===== config.mk =====
export PLATFORM = asap7
export DESIGN_NAME = rptr_status
export DESIGN_NICKNAME = d
export VERILOG_FILES = /design/src/rtl/rptr_status.sv
export SDC_FILE = /design/constraint.sdc
export NUM_CORES = 1
export LEC_CHECK = 0
export CAP_MARGIN = 15
export CORE_MARGIN = 2.5
export CORE_UTILIZATION = 50
export CORNER = BC
export DETAILED_ROUTE_END_ITERATION = 10
export DONT_BUFFER_PORTS = 1
export PLACE_DENSITY = 0.68
export SETUP_SLACK_MARGIN = 15.0
export SLEW_MARGIN = 25
export SYNTH_ARGS = -nofsm -noshare
export SYNTH_HDL_FRONTEND = slang
export SYNTH_SLANG_ARGS = --single-unit

===== constraint.sdc =====
# times in ps, capacitances in fF
create_clock -name rclk -period 310 [get_ports rclk]
set_clock_uncertainty 10 [all_clocks]
set_input_delay 15.5 -clock rclk [delete_from_list [all_inputs] [get_ports rclk]]
set_output_delay 15.5 -clock rclk [all_outputs]
set_load 3 [all_outputs]

===== src/rtl/rptr_status.sv =====
`default_nettype none
// +---------------------------------------------------------------------------+
// | Module   : rptr_status                                                    |
// | Purpose  : Read-domain pointer, Gray export, empty/almost-empty, level     |
// |            and sticky underflow flag for the dual-clock FIFO.              |
// | Revision : 1.0                                                             |
// +---------------------------------------------------------------------------+
module rptr_status #(
  parameter int ADDR_WIDTH    = 3,
  parameter int AEMPTY_THRESH = 1
) (
  input  logic                  rclk,
  input  logic                  rst_n,
  input  logic                  rinc,
  input  logic [ADDR_WIDTH:0]   wptr_sync,
  input  logic                  uf_clr,
  output logic                  rd_ok,
  output logic [ADDR_WIDTH-1:0] raddr,
  output logic [ADDR_WIDTH:0]   rptr,
  output logic                  empty,
  output logic                  aempty,
  output logic [ADDR_WIDTH:0]   rlevel,
  output logic                  underflow
);

  localparam int PTR_W = ADDR_WIDTH + 1;
  localparam logic [PTR_W-1:0] c_aempty_thresh = PTR_W'(AEMPTY_THRESH);

  logic [PTR_W-1:0] r_rbin;
  logic [PTR_W-1:0] r_rptr;
  logic             r_empty;
  logic             r_aempty;
  logic [PTR_W-1:0] r_rlevel;
  logic             r_underflow;

  logic             w_rd_ok;
  logic [PTR_W-1:0] w_rbin_next;
  logic [PTR_W-1:0] w_rgray_next;
  logic [PTR_W-1:0] w_wbin;
  logic [PTR_W-1:0] w_level_next;

  assign w_rd_ok      = rinc & ~r_empty;
  assign w_rbin_next  = r_rbin + {{ADDR_WIDTH{1'b0}}, w_rd_ok};
  assign w_rgray_next = (w_rbin_next >> 1) ^ w_rbin_next;
  assign w_level_next = w_wbin - w_rbin_next;

  // Gray to binary: each bit is the XOR of itself and every higher Gray bit.
  always_comb begin
    w_wbin = '0;
    w_wbin[PTR_W-1] = wptr_sync[PTR_W-1];
    for (int i = PTR_W - 2; i >= 0; i--) begin
      w_wbin[i] = w_wbin[i+1] ^ wptr_sync[i];
    end
  end

  always_ff @(posedge rclk or negedge rst_n) begin
    if (!rst_n) begin
      r_rbin   <= '0;
      r_rptr   <= '0;
      r_empty  <= 1'b1;
      r_aempty <= 1'b1;
      r_rlevel <= '0;
    end else begin
      r_rbin   <= w_rbin_next;
      r_rptr   <= w_rgray_next;
      r_empty  <= (w_rgray_next == wptr_sync);
      r_aempty <= (w_level_next <= c_aempty_thresh);
      r_rlevel <= w_level_next;
    end
  end

  // Set has priority over clear so a fresh underflow is never lost.
  always_ff @(posedge rclk or negedge rst_n) begin
    if (!rst_n) begin
      r_underflow <= 1'b0;
    end else if (rinc && r_empty) begin
      r_underflow <= 1'b1;
    end else if (uf_clr) begin
      r_underflow <= 1'b0;
    end
  end

  assign rd_ok     = w_rd_ok;
  assign raddr     = r_rbin[ADDR_WIDTH-1:0];
  assign rptr      = r_rptr;
  assign empty     = r_empty;
  assign aempty    = r_aempty;
  assign rlevel    = r_rlevel;
  assign underflow = r_underflow;

endmodule
`default_nettype wire


==> results by group, run 1 <==
Worst setup path
  • Crit Path Max Fanout: 7
  • CP Data Required Time: 316 ps
  • Terminus of the critical flop-to-flop path: aempty
  • Critical Path End Type: register
  • R2R Path Start: empty
  • Category of the worst setup path launch point: register
  • Data arrival time of the critical path: 252 ps
  • Flop-to-flop setup slack: 64 ps
  • Depth of the most critical reg-to-reg path: 9
  • Crit path kind: reg -> reg

STA
  • Slew HR: 0.859
  • Slew Viols, Final: 0
  • Tmin final: 246 ps
  • Setup TNS: 0 ps
  • Worst-Margin Slew: 45.0 ps
  • Unrepaired setup endpoints after global routing: false
  • Final setup fails: 0
  • Max Clk Rate: 4.07 GHz
  • Hold Fails Final Rpt: 0
  • Final period utilization: 0.793

Worst hold path
  • Worst min-delay path category: in -> async

Place
  • # port buffers: 0
  • Dpl hpwl: 182 µm
  • Placed insts: 126
  • GPL Wtd Cong: 0.484

Clocking
  • Clock Pin Slew Worst Setup and Hold Paths: 16 ps
  • Post-CTS Setup Bufs: 0
  • Clock tree sinks: 14
  • Post-cts repair resize count: 0
  • Clk root buf: BUFx2
  • CTS Hold Bufs: 11
  • CTS Buf Count: 3
  • Htree depth: 1
  • Skew-Pair Late Insertion Delay: 30 ps
  • CTS max path bufs: 2
  • CTS tree: done

Detailed routing
  • DRC viols: 0
  • DRT iter0 DRCs: 20
  • Final wirelength: 214 µm
  • Via-to-Cell Ratio: 4.91
  • Pre-Repair DR Iteration Count: 2
  • Final antenna-violating net count: 0
  • Via Count: 687
  • Avg WL per Cell: 1.53 µm

Finish
  • # fillers: 128
  • Syn-to-layout area delta: 21.5%
  • Layout Nets: 117
  • Leading cell types in the layout, fill and taps excluded: 19 x INVx1, 14 x DFFASRHQNx1, 14 x TIEHIx1, 14 x BUFx2, 9 x XNOR2x2
  • Most common cell after layout, fill and taps aside: INVx1
  • Share of post-route cells with drive strength above 1: 0.349
  • Ant. Diodes: 0
  • Finished Layout Cells: 140

Global route
  • Grt total ovfl: 0
  • Vias in the first global route: 680
  • First-pass GRT wire length: 336 µm
  • Largest net degree at the start of global routing: 15
  • Gr usage total: 0.0279

Synth
  • Mapped Avg Cell Area: 0.152 µm²
  • Largest family of logic cells by synthesized area: XOR/XNOR gates
  • Simple-gate share of the synthesized area: 0.164
  • Synthesized instance count: 79
  • Adder-cell share of the synthesized area: 0.0170
  • Synth cell types: 23
  • Synthesis warning total: 1
  • Syn Std Cell Area: 12.0 µm²
  • Xor and xnor fraction of the mapped netlist area: 0.191
  • Area fraction in compound gates after synthesis: 0.108
  • Seq cells post-synth: 14
  • Seq/Total Area, Yosys: 0.442

Floorplanning
  • I/O pins: 23
  • Core ar.: 22.3 µm²
  • # rows: 17
  • Starting density of the core: 0.538
  • Die Y: 9.90 µm
  • Die area: 98.0 µm²
  • Chip width: 9.90 µm

Power
  • Power per cell area: 33,100 nW/µm²
  • P_leak: 7.05 nW
  • Max VDD drop: 12,300 µV

Run status
  • Outcome: finished, final reports clean

Run
  • Maxcap violations: 0
==> through the flow <==
stage	util	power [mW]	setup WS [ps]	instance area, µm²	hold slack (ps)
finish	0.654	0.483	64.1	14.6	1.10
global route	0.654	0.502	58.1	14.6	0.203
CTS	0.654	0.487	64.8	14.6	1.39
detailed placement	0.608	0.441	67.1	13.6	-15.1
global placement	0.608	0.438	69.0	13.6	-15.4
floorplan	-	0.417	77.9	12.6	-20.3
==> logic make-up (layout without fill, tap and decap cells) <==
group	Yosys count	after routing
other	1	14
and+or+nand+nor	19	19
xor gates and xnor gates	14	14
buffers and inverters	20	34
adders and majority gates	1	1
DFF	14	14
AOI/OAI and AO/OA	10	10
==> critical path, stage by stage (launching register included) <==
cell	delay, ps
DFFASRHQNx1	51
NAND2x2	21
INVx2	15
NAND2x1	18
AND2x2	22
NAND2x1	10
FAx1	17
XOR2x2	28
XNOR2x2	29
NOR3x2	9
==> power breakdown <==
part / internal (mW) / switching [mW] / leakage [nW]
Sequential: 0.123 / 0.0244 / 1.63
Combinational: 0.141 / 0.163 / 5.29
Clock: 0.0131 / 0.0189 / 0.130
==> flip-flops by register name, summed over array words and instances, names as in the netlist <==
register / count
underflow: 1
rptr: 3
empty: 1
rlevel: 4
r_rbin: 4
aempty: 1
==> cell type report <==
type	instances	area [µm²]	area share
Inverter	20	0.889	0.0610
Timing Repair Buffer	11	0.802	0.0550
Sequential cell	14	5.31	0.364
Multi-Input combinational cell	44	5.76	0.395
Tap cell	34	0.991	0.0680
Tie cell	14	0.612	0.0420
Clock buffer	3	0.219	0.0150
==> cell usage after synthesis <==
master	n	area, µm²
INVx1	19	0.831
DFFASRHQNx1	14	5.31
XNOR2x2	9	1.44
AND2x2	5	0.437
AO21x1	3	0.262
AO221x1	3	0.437
NAND2x1	3	0.262
XNOR2x1	3	0.525
AND3x1	2	0.175
AND4x1	2	0.204
NOR2x1	2	0.175
OR2x2	2	0.175
XOR2x2	2	0.321
AO22x1	1	0.131
AO31x2	1	0.233
AO32x1	1	0.117
FAx1	1	0.204
INVx2	1	0.0583
NAND2x2	1	0.146
NOR3x2	1	0.292
OAI21x1	1	0.117
OR3x2	1	0.102
TIEHIx1	1	0.0437
==> per-layer routing <==
layer  GRT usage  up-vias  wire length, µm
M3        0.0519       37               95
M5        0.0223        0               17
M6             0        0                0
M1             -      277                -
M4        0.0155       12               24
M2        0.0486      361               77
M7             0        -                0
==> worst max-delay path by stage <==
stage	cells after the start	end	from	slack (ps)
finish	9	aempty	empty	64
global placement	9	aempty	empty	69
detailed placement	9	aempty	empty	67
global route	9	aempty	empty	58
floorplan	9	aempty	empty	78
CTS	9	aempty	empty	65
Power figures use the tool's default switching activity.
==> run 2, diff against run 1 <==
--- a/config.mk
+++ b/config.mk
@@ -5,6 +5,7 @@
 export SDC_FILE = /design/constraint.sdc
 export NUM_CORES = 1
 export LEC_CHECK = 0
+export ABC_AREA = 1
 export CAP_MARGIN = 15
 export CORE_MARGIN = 2.5
 export CORE_UTILIZATION = 50
==> constraint.sdc (replaced) <==
# times in ps, capacitances in fF
create_clock -name rclk -period 240 [get_ports rclk]
set_clock_uncertainty 10 [all_clocks]
set_input_delay 12 -clock rclk [delete_from_list [all_inputs] [get_ports rclk]]
set_output_delay 12 -clock rclk [all_outputs]
set_load 3 [all_outputs]
==> run 2 against run 1 <==
Core utilization up 3.7 points. Sequential power up 31%. The run now ends with hold timing unresolved. Count of clock-buffer cells in the layout unchanged. Final area up 31%. Register-to-register slack worse by 43 ps. Sequential share of layout area down 8.7 points. Worst setup slack worse by 43 ps. Total power up 61%. First-iteration DRC count down 75%. Flip-flop and latch count unchanged.
==> results by group, run 2 <==
Run status
  • Outcome: finished, violations left
  • Failing checks: hold timing

STA
  • Tmin final: 219 ps
  • Hold Fails Final Rpt: 2
  • Fin Hold WS: -0.290 ps
  • Final setup fails: 0
  • Max Clk Rate: 4.56 GHz
  • Slew Viols, Final: 0
  • Unrepaired setup endpoints after global routing: false
  • Final WS setup: 20.8 ps
  • Setup TNS: 0 ps
  • Worst-Margin Slew: 53.2 ps
  • Slew HR: 0.834
  • Final period utilization: 0.913

Finish
  • Layout Nets: 162
  • Multi-input logic area: 8.49 µm²
  • Leading cell types in the layout, fill and taps excluded: 24 x INVx1, 16 x BUFx2, 14 x DFFASRHQNx1, 14 x TIEHIx1
  • Most common cell after layout, fill and taps aside: INVx1
  • Finished Layout Cells: 189
  • Share of post-route cells with drive strength above 1: 0.358
  • # fillers: 139
  • Syn-to-layout area delta: 27.1%
  • FF+latch area: 5.31 µm²
  • Ant. Diodes: 0

Global route
  • Grt total ovfl: 0
  • First-pass GRT wire length: 434 µm
  • Largest net degree at the start of global routing: 15
  • Gr usage total: 0.0308
  • Vias in the first global route: 942

Synth
  • Top area cells in the synthesized netlist: DFFASRHQNx1 35%, XOR2x2 8.5%, AOI21x1 7.7%, INVx1 7.0%, NAND2x1 5.8%
  • Synthesis warning total: 1
  • Synth cell types: 25
  • Seq cells post-synth: 14
  • Syn Std Cell Area: 15.1 µm²
  • Biggest area consumer among synthesized cells: DFFASRHQNx1
  • Seq/Total Area, Yosys: 0.352
  • Mapped Avg Cell Area: 0.134 µm²
  • Synthesized instance count: 112
  • Top cell type's share of synthesized area: 0.352
  • Post-synth ARST share: 1.00
  • Synth Flop Type: DFFASRHQNx1
  • Most used standard cell by instance count after synthesis: INVx1
  • Synth top cells by count: 24 x INVx1, 14 x DFFASRHQNx1, 10 x AOI21x1, 10 x NAND2x1, 10 x NOR2x1

Detailed routing
  • DRC viols: 0
  • M4 WL: 32 µm
  • Pre-Repair DR Iteration Count: 2
  • Via-to-Cell Ratio: 5.03
  • Final antenna-violating net count: 0
  • Avg WL per Cell: 1.49 µm
  • DRT iter0 DRCs: 5
  • Routed M2 length: 96 µm
  • Final wirelength: 281 µm
  • DR WL M3: 141 µm
  • Via Count: 951

Power
  • Power per cell area: 40,600 nW/µm²
  • Reg power frac: 0.249
  • P_leak: 10.3 nW
  • Combinational share of power: 0.696
  • Int Pwr: 0.413 mW
  • Sw Pwr: 0.365 mW
  • Clk pwr share: 0.055
  • Max VDD drop: 19,300 µV
  • Switching Fraction: 0.469
  • Total power: 0.777 mW

Run
  • Maxcap violations: 0

Clocking
  • CTS max path bufs: 2
  • Htree depth: 1
  • Clock Pin Slew Worst Setup and Hold Paths: 17 ps
  • Clock tree sinks: 14
  • Clk root buf: BUFx2
  • Skew-Pair Late Insertion Delay: 30 ps
  • CTS Buf Count: 3
  • CTS tree: done

Place
  • Worst slack, placed: 8.22 ps
  • Placed insts: 164
  • # port buffers: 0
  • Dpl hpwl: 229 µm
  • GPL Wtd Cong: 0.468

Floorplanning
  • Die Y: 10.5 µm
  • # rows: 19
  • Die area: 110 µm²
  • Core ar.: 27.7 µm²
  • Starting density of the core: 0.544
  • I/O pins: 23
  • Chip width: 10.5 µm

Worst setup path
  • CP Data Required Time: 247 ps
  • Crit Path Max Fanout: 4
  • R2R Path Start: empty
  • Category of the worst setup path launch point: register
  • Critical Path End Type: register
  • Data arrival time of the critical path: 227 ps
  • Crit path kind: reg -> reg
  • Crit path from: empty

Worst hold path
  • Worst min-delay path category: in -> reg
  • Hold Crit Start: wptr_sync[3]
run 2: cell types whose count changed after synthesis, moves of 5 or more:
cell and delta:
XOR2x2 +6, NAND2x1 +7, OAI21x1 +6, AOI21x1 +10
XNOR2x2 -8, NOR2x1 +8, INVx1 +5
run 2: kinds of logic after synthesis:
kind of cell	Yosys count	synth area share
simple gates	36	0.262
buf+inv	30	0.0978
compound gates	18	0.140
flops	14	0.352
xor+xnor	12	0.131
fa+ha+maj	1	0.0136
other cells	1	0.00290
run 2: path summary, 6_finish.rpt:
kind	endpoint	slack, ps	cells past startpoint
worst max-delay path	rlevel[3]	21	10
worst min-delay path	empty	-0.3	4
worst max register to register	rlevel[3]	21	10
worst min register to register	r_rbin[3]	50	1
max in group asynchronous	aempty	184	4
min in group asynchronous	rptr[1]	9	4
run 2: what timing repair did:
item,CTS,global route
setup buffers,3,6
pin swaps,2,7
gates cloned,0,0
endpoints found under the hold margin,22,0
setup endpoints to repair,3,3
hold buffers,13,0
resized for setup,0,3
run 2: final cells by class:
type                       count  area share
multi-input combinational     67       0.443
sequential                    14       0.277
timing repair buffer          24       0.106
inverter                      29      0.0724
tap                           38      0.0579
tie                           14      0.0320
clock buffer                   3      0.0114
run 2: through the flow:
stage / hold slack (ps) / utilization / cell area, µm²
4_1_cts: 0.114 / 0.659 / 18.3
5_1_grt: 0.464 / 0.691 / 19.1
3_5_place_dp: -17.8 / 0.607 / 16.8
2_1_floorplan: -23.8 / - / 15.6
3_3_place_gp: -19.4 / 0.607 / 16.8
6_report: -0.290 / 0.691 / 19.1
run 2: worst max-delay path: stages (launching register included):
cell and delay (ps):
DFFASRHQNx1 51, NAND2x2 13, BUFx6f 15, NOR2x2 8, XOR2x2 20, BUFx3 17, AND2x2 18, AOI21x1 10
AOI21x1 10, NAND2x1 15, AND2x4 15
run 2: power by group through the flow:
stage	logic (mW)	registers, mW	clock network [mW]
after global placement	0.469	0.202	0
after detailed placement	0.472	0.202	0
after global routing	0.568	0.196	0.0452
after floorplan	0.440	0.191	0
final	0.541	0.193	0.0428
after CTS	0.505	0.197	0.0429
run 2: per-layer routing:
layer  global-route usage  up-vias  share of wire
M4                 0.0178       11           0.11
M5                 0.0136        0          0.036
M6                      0        0              0
M3                 0.0629       49           0.50
M2                 0.0561      503           0.34
M7                      0        -              0
M1                      -      388              -
==> run 3, diff against run 2 <==
==> constraint.sdc (replaced) <==
# times in ps, capacitances in fF
create_clock -name rclk -period 240 [get_ports rclk]
set_clock_uncertainty 10 [all_clocks]
set_input_delay 12 -clock rclk [delete_from_list [all_inputs] [get_ports rclk]]
set_output_delay 12 -clock rclk [all_outputs]
set_load 10 [all_outputs]
==> run 3 against run 2 <==
The run now ends clean. First-iteration DRC count fell by 80%. Non-clock buffer count fell by 1. Via count fell by 1.8%. Sequential power barely moved. Final area fell by 0.15%. Global-route usage barely moved. Hold slack improved by 0.68 ps. Maximum frequency fell by 0.41%. Critical path depth did not move. Routed wire length fell by 1.1%. Largest cell class unchanged. Largest power group unchanged.
==> results by group, run 3 (synthesis results as in run 2) <==
Clocking
  • Clock tree sinks: 14
  • Htree depth: 1
  • Clk root buf: BUFx2
  • Skew-Pair Late Insertion Delay: 31 ps
  • CTS Buf Count: 3
  • Clock Pin Slew Worst Setup and Hold Paths: 19 ps
  • CTS tree: done
  • CTS max path bufs: 2

Finish
  • Share of post-route cells with drive strength above 1: 0.351
  • Final instance area: 19.1 µm²
  • Layout Nets: 161
  • Ant. Diodes: 0
  • Most common cell after layout, fill and taps aside: INVx1
  • Leading cell types in the layout, fill and taps excluded: 23 x INVx1, 18 x BUFx2, 14 x DFFASRHQNx1, 14 x TIEHIx1
  • # fillers: 171
  • Syn-to-layout area delta: 26.9%

Floorplanning
  • Starting density of the core: 0.544
  • Die area: 110 µm²
  • Core ar.: 27.7 µm²
  • # rows: 19
  • Die Y: 10.5 µm
  • Chip width: 10.5 µm
  • I/O pins: 23

Place
  • GPL Wtd Cong: 0.471
  • Post-DP Area: 17.2 µm²
  • # port buffers: 0
  • Dpl hpwl: 242 µm

STA
  • Final setup fails: 0
  • Unrepaired setup endpoints after global routing: true
  • Tmin final: 220 ps
  • Hold Fails Final Rpt: 0
  • Final period utilization: 0.917
  • Max Clk Rate: 4.54 GHz
  • Setup TNS: 0 ps
  • Slew Viols, Final: 0
  • Slew HR: 0.778
  • Worst-Margin Slew: 70.9 ps

Detailed routing
  • Final antenna-violating net count: 0
  • Avg WL per Cell: 1.47 µm
  • DRC viols: 0
  • DR WL M3: 143 µm
  • Via-to-Cell Ratio: 4.94
  • Routed M2 length: 94 µm
  • Via Count: 934
  • Pre-Repair DR Iteration Count: 2
  • DRT iter0 DRCs: 1
  • DR top layer: M5
  • M4 WL: 29 µm
  • Final wirelength: 278 µm

Worst setup path
  • Cell family with most CP delay: simple AND/OR/NAND/NOR gates
  • Category of the worst setup path launch point: register
  • WP buf/inv: 2
  • WP depth: 10
  • Max stage delay cell, worst path: DFFASRHQNx1
  • Crit Path Max Fanout: 4
  • R2R Path Start: empty
  • Crit path kind: reg -> reg
  • Critical Path, Cell by Cell: NAND2x2 -> NOR2x1 -> XOR2x2 -> INVx2 -> FAx1 -> INVx1 -> AOI21x1 -> NOR2x1 -> NAND2x1 -> AOI21x1
  • Flop-to-flop setup slack: 20 ps
  • Depth of the most critical reg-to-reg path: 10
  • Crit path from: empty
  • Crit-path max cell delay: 51 ps
  • CP Data Required Time: 257 ps
  • Critical Path End Type: register
  • Data arrival time of the critical path: 237 ps

Run status
  • Outcome: finished, final reports clean

Power
  • Total power: 0.923 mW
  • Power per cell area: 48,300 nW/µm²
  • Max VDD drop: 21,000 µV
  • P_leak: 10.1 nW

Global route
  • First-pass GRT wire length: 444 µm
  • Largest net degree at the start of global routing: 15
  • Gr usage total: 0.0312
  • Vias in the first global route: 1,012
  • Grt total ovfl: 0

Worst hold path
  • Hold Crit Start: wptr_sync[3]
  • Hold depth: 4
  • Worst min-delay path category: in -> reg

Run
  • Maxcap violations: 0
## run 3: cell count changes in the layout (fill, tap and decap cells not counted)
cell	delta
BUFx3	-3
BUFx2	+2
NOR2x1	+2
NOR2x2	-2
BUFx8	+1
INVx1	-1
INVx3	+1
## run 3: final cells by class
class                      instances  area, µm²  share of cell area
multi-input combinational         67       8.37               0.438
tap                               38       1.11              0.0580
clock buffer                       4      0.394              0.0206
tie                               14      0.612              0.0320
timing repair buffer              23       1.91              0.0999
sequential                        14       5.31               0.278
inverter                          29       1.41              0.0740
## run 3: path summary, 6_finish.rpt
check / to
worst max register to register: aempty
worst min-delay path: aempty
max in group asynchronous: empty
min in group asynchronous: r_rbin[2]
worst min register to register: r_rbin[3]
worst max-delay path: aempty
## run 3: worst reg2reg max path: cells and delay by family (launching register included)
family | cells | stage delay (ps)
XOR/XNOR | 1 | 32
adder cells (fa/ha/maj) | 1 | 22
AO/OA/AOI/OAI | 2 | 20
AND/OR/NAND/NOR | 4 | 61
flip-flops | 1 | 51
buffers and inverters | 2 | 21
## run 3: where the power goes
part	internal [mW]	switching, mW	total, mW
clock	0.0355	0.0280	0.0635
sequential	0.157	0.0373	0.194
combinational	0.244	0.421	0.665
## run 3: what timing repair did
item                       in CTS  in global routing
setup endpoints to repair       1                  3
hold buffers                   15                  0
resized for setup               0                  0
setup buffers                   2                  2
pin swaps                       2                  4
hold endpoints to repair       23                  0
## run 3: layer usage
layer | GRT usage | up-vias
M6 | 0 | 0
M5 | 0.0118 | 0
M1 | - | 386
M2 | 0.0562 | 499
M3 | 0.0706 | 40
M4 | 0.0120 | 9
M7 | 0 | -
## run 3: per-stage QoR
stage / worst slack (ps) / utilization / cells / hold slack [ps]
2_1_floorplan: 12.1 / - / 125 / -23.8
3_3_place_gp: 20.0 / 0.619 / 166 / -19.1
3_5_place_dp: 14.7 / 0.619 / 166 / -18.4
4_1_cts: 19.1 / 0.682 / 187 / 0.682
5_1_grt: 12.1 / 0.690 / 189 / 0.897
6_report: 19.9 / 0.690 / 189 / 0.394
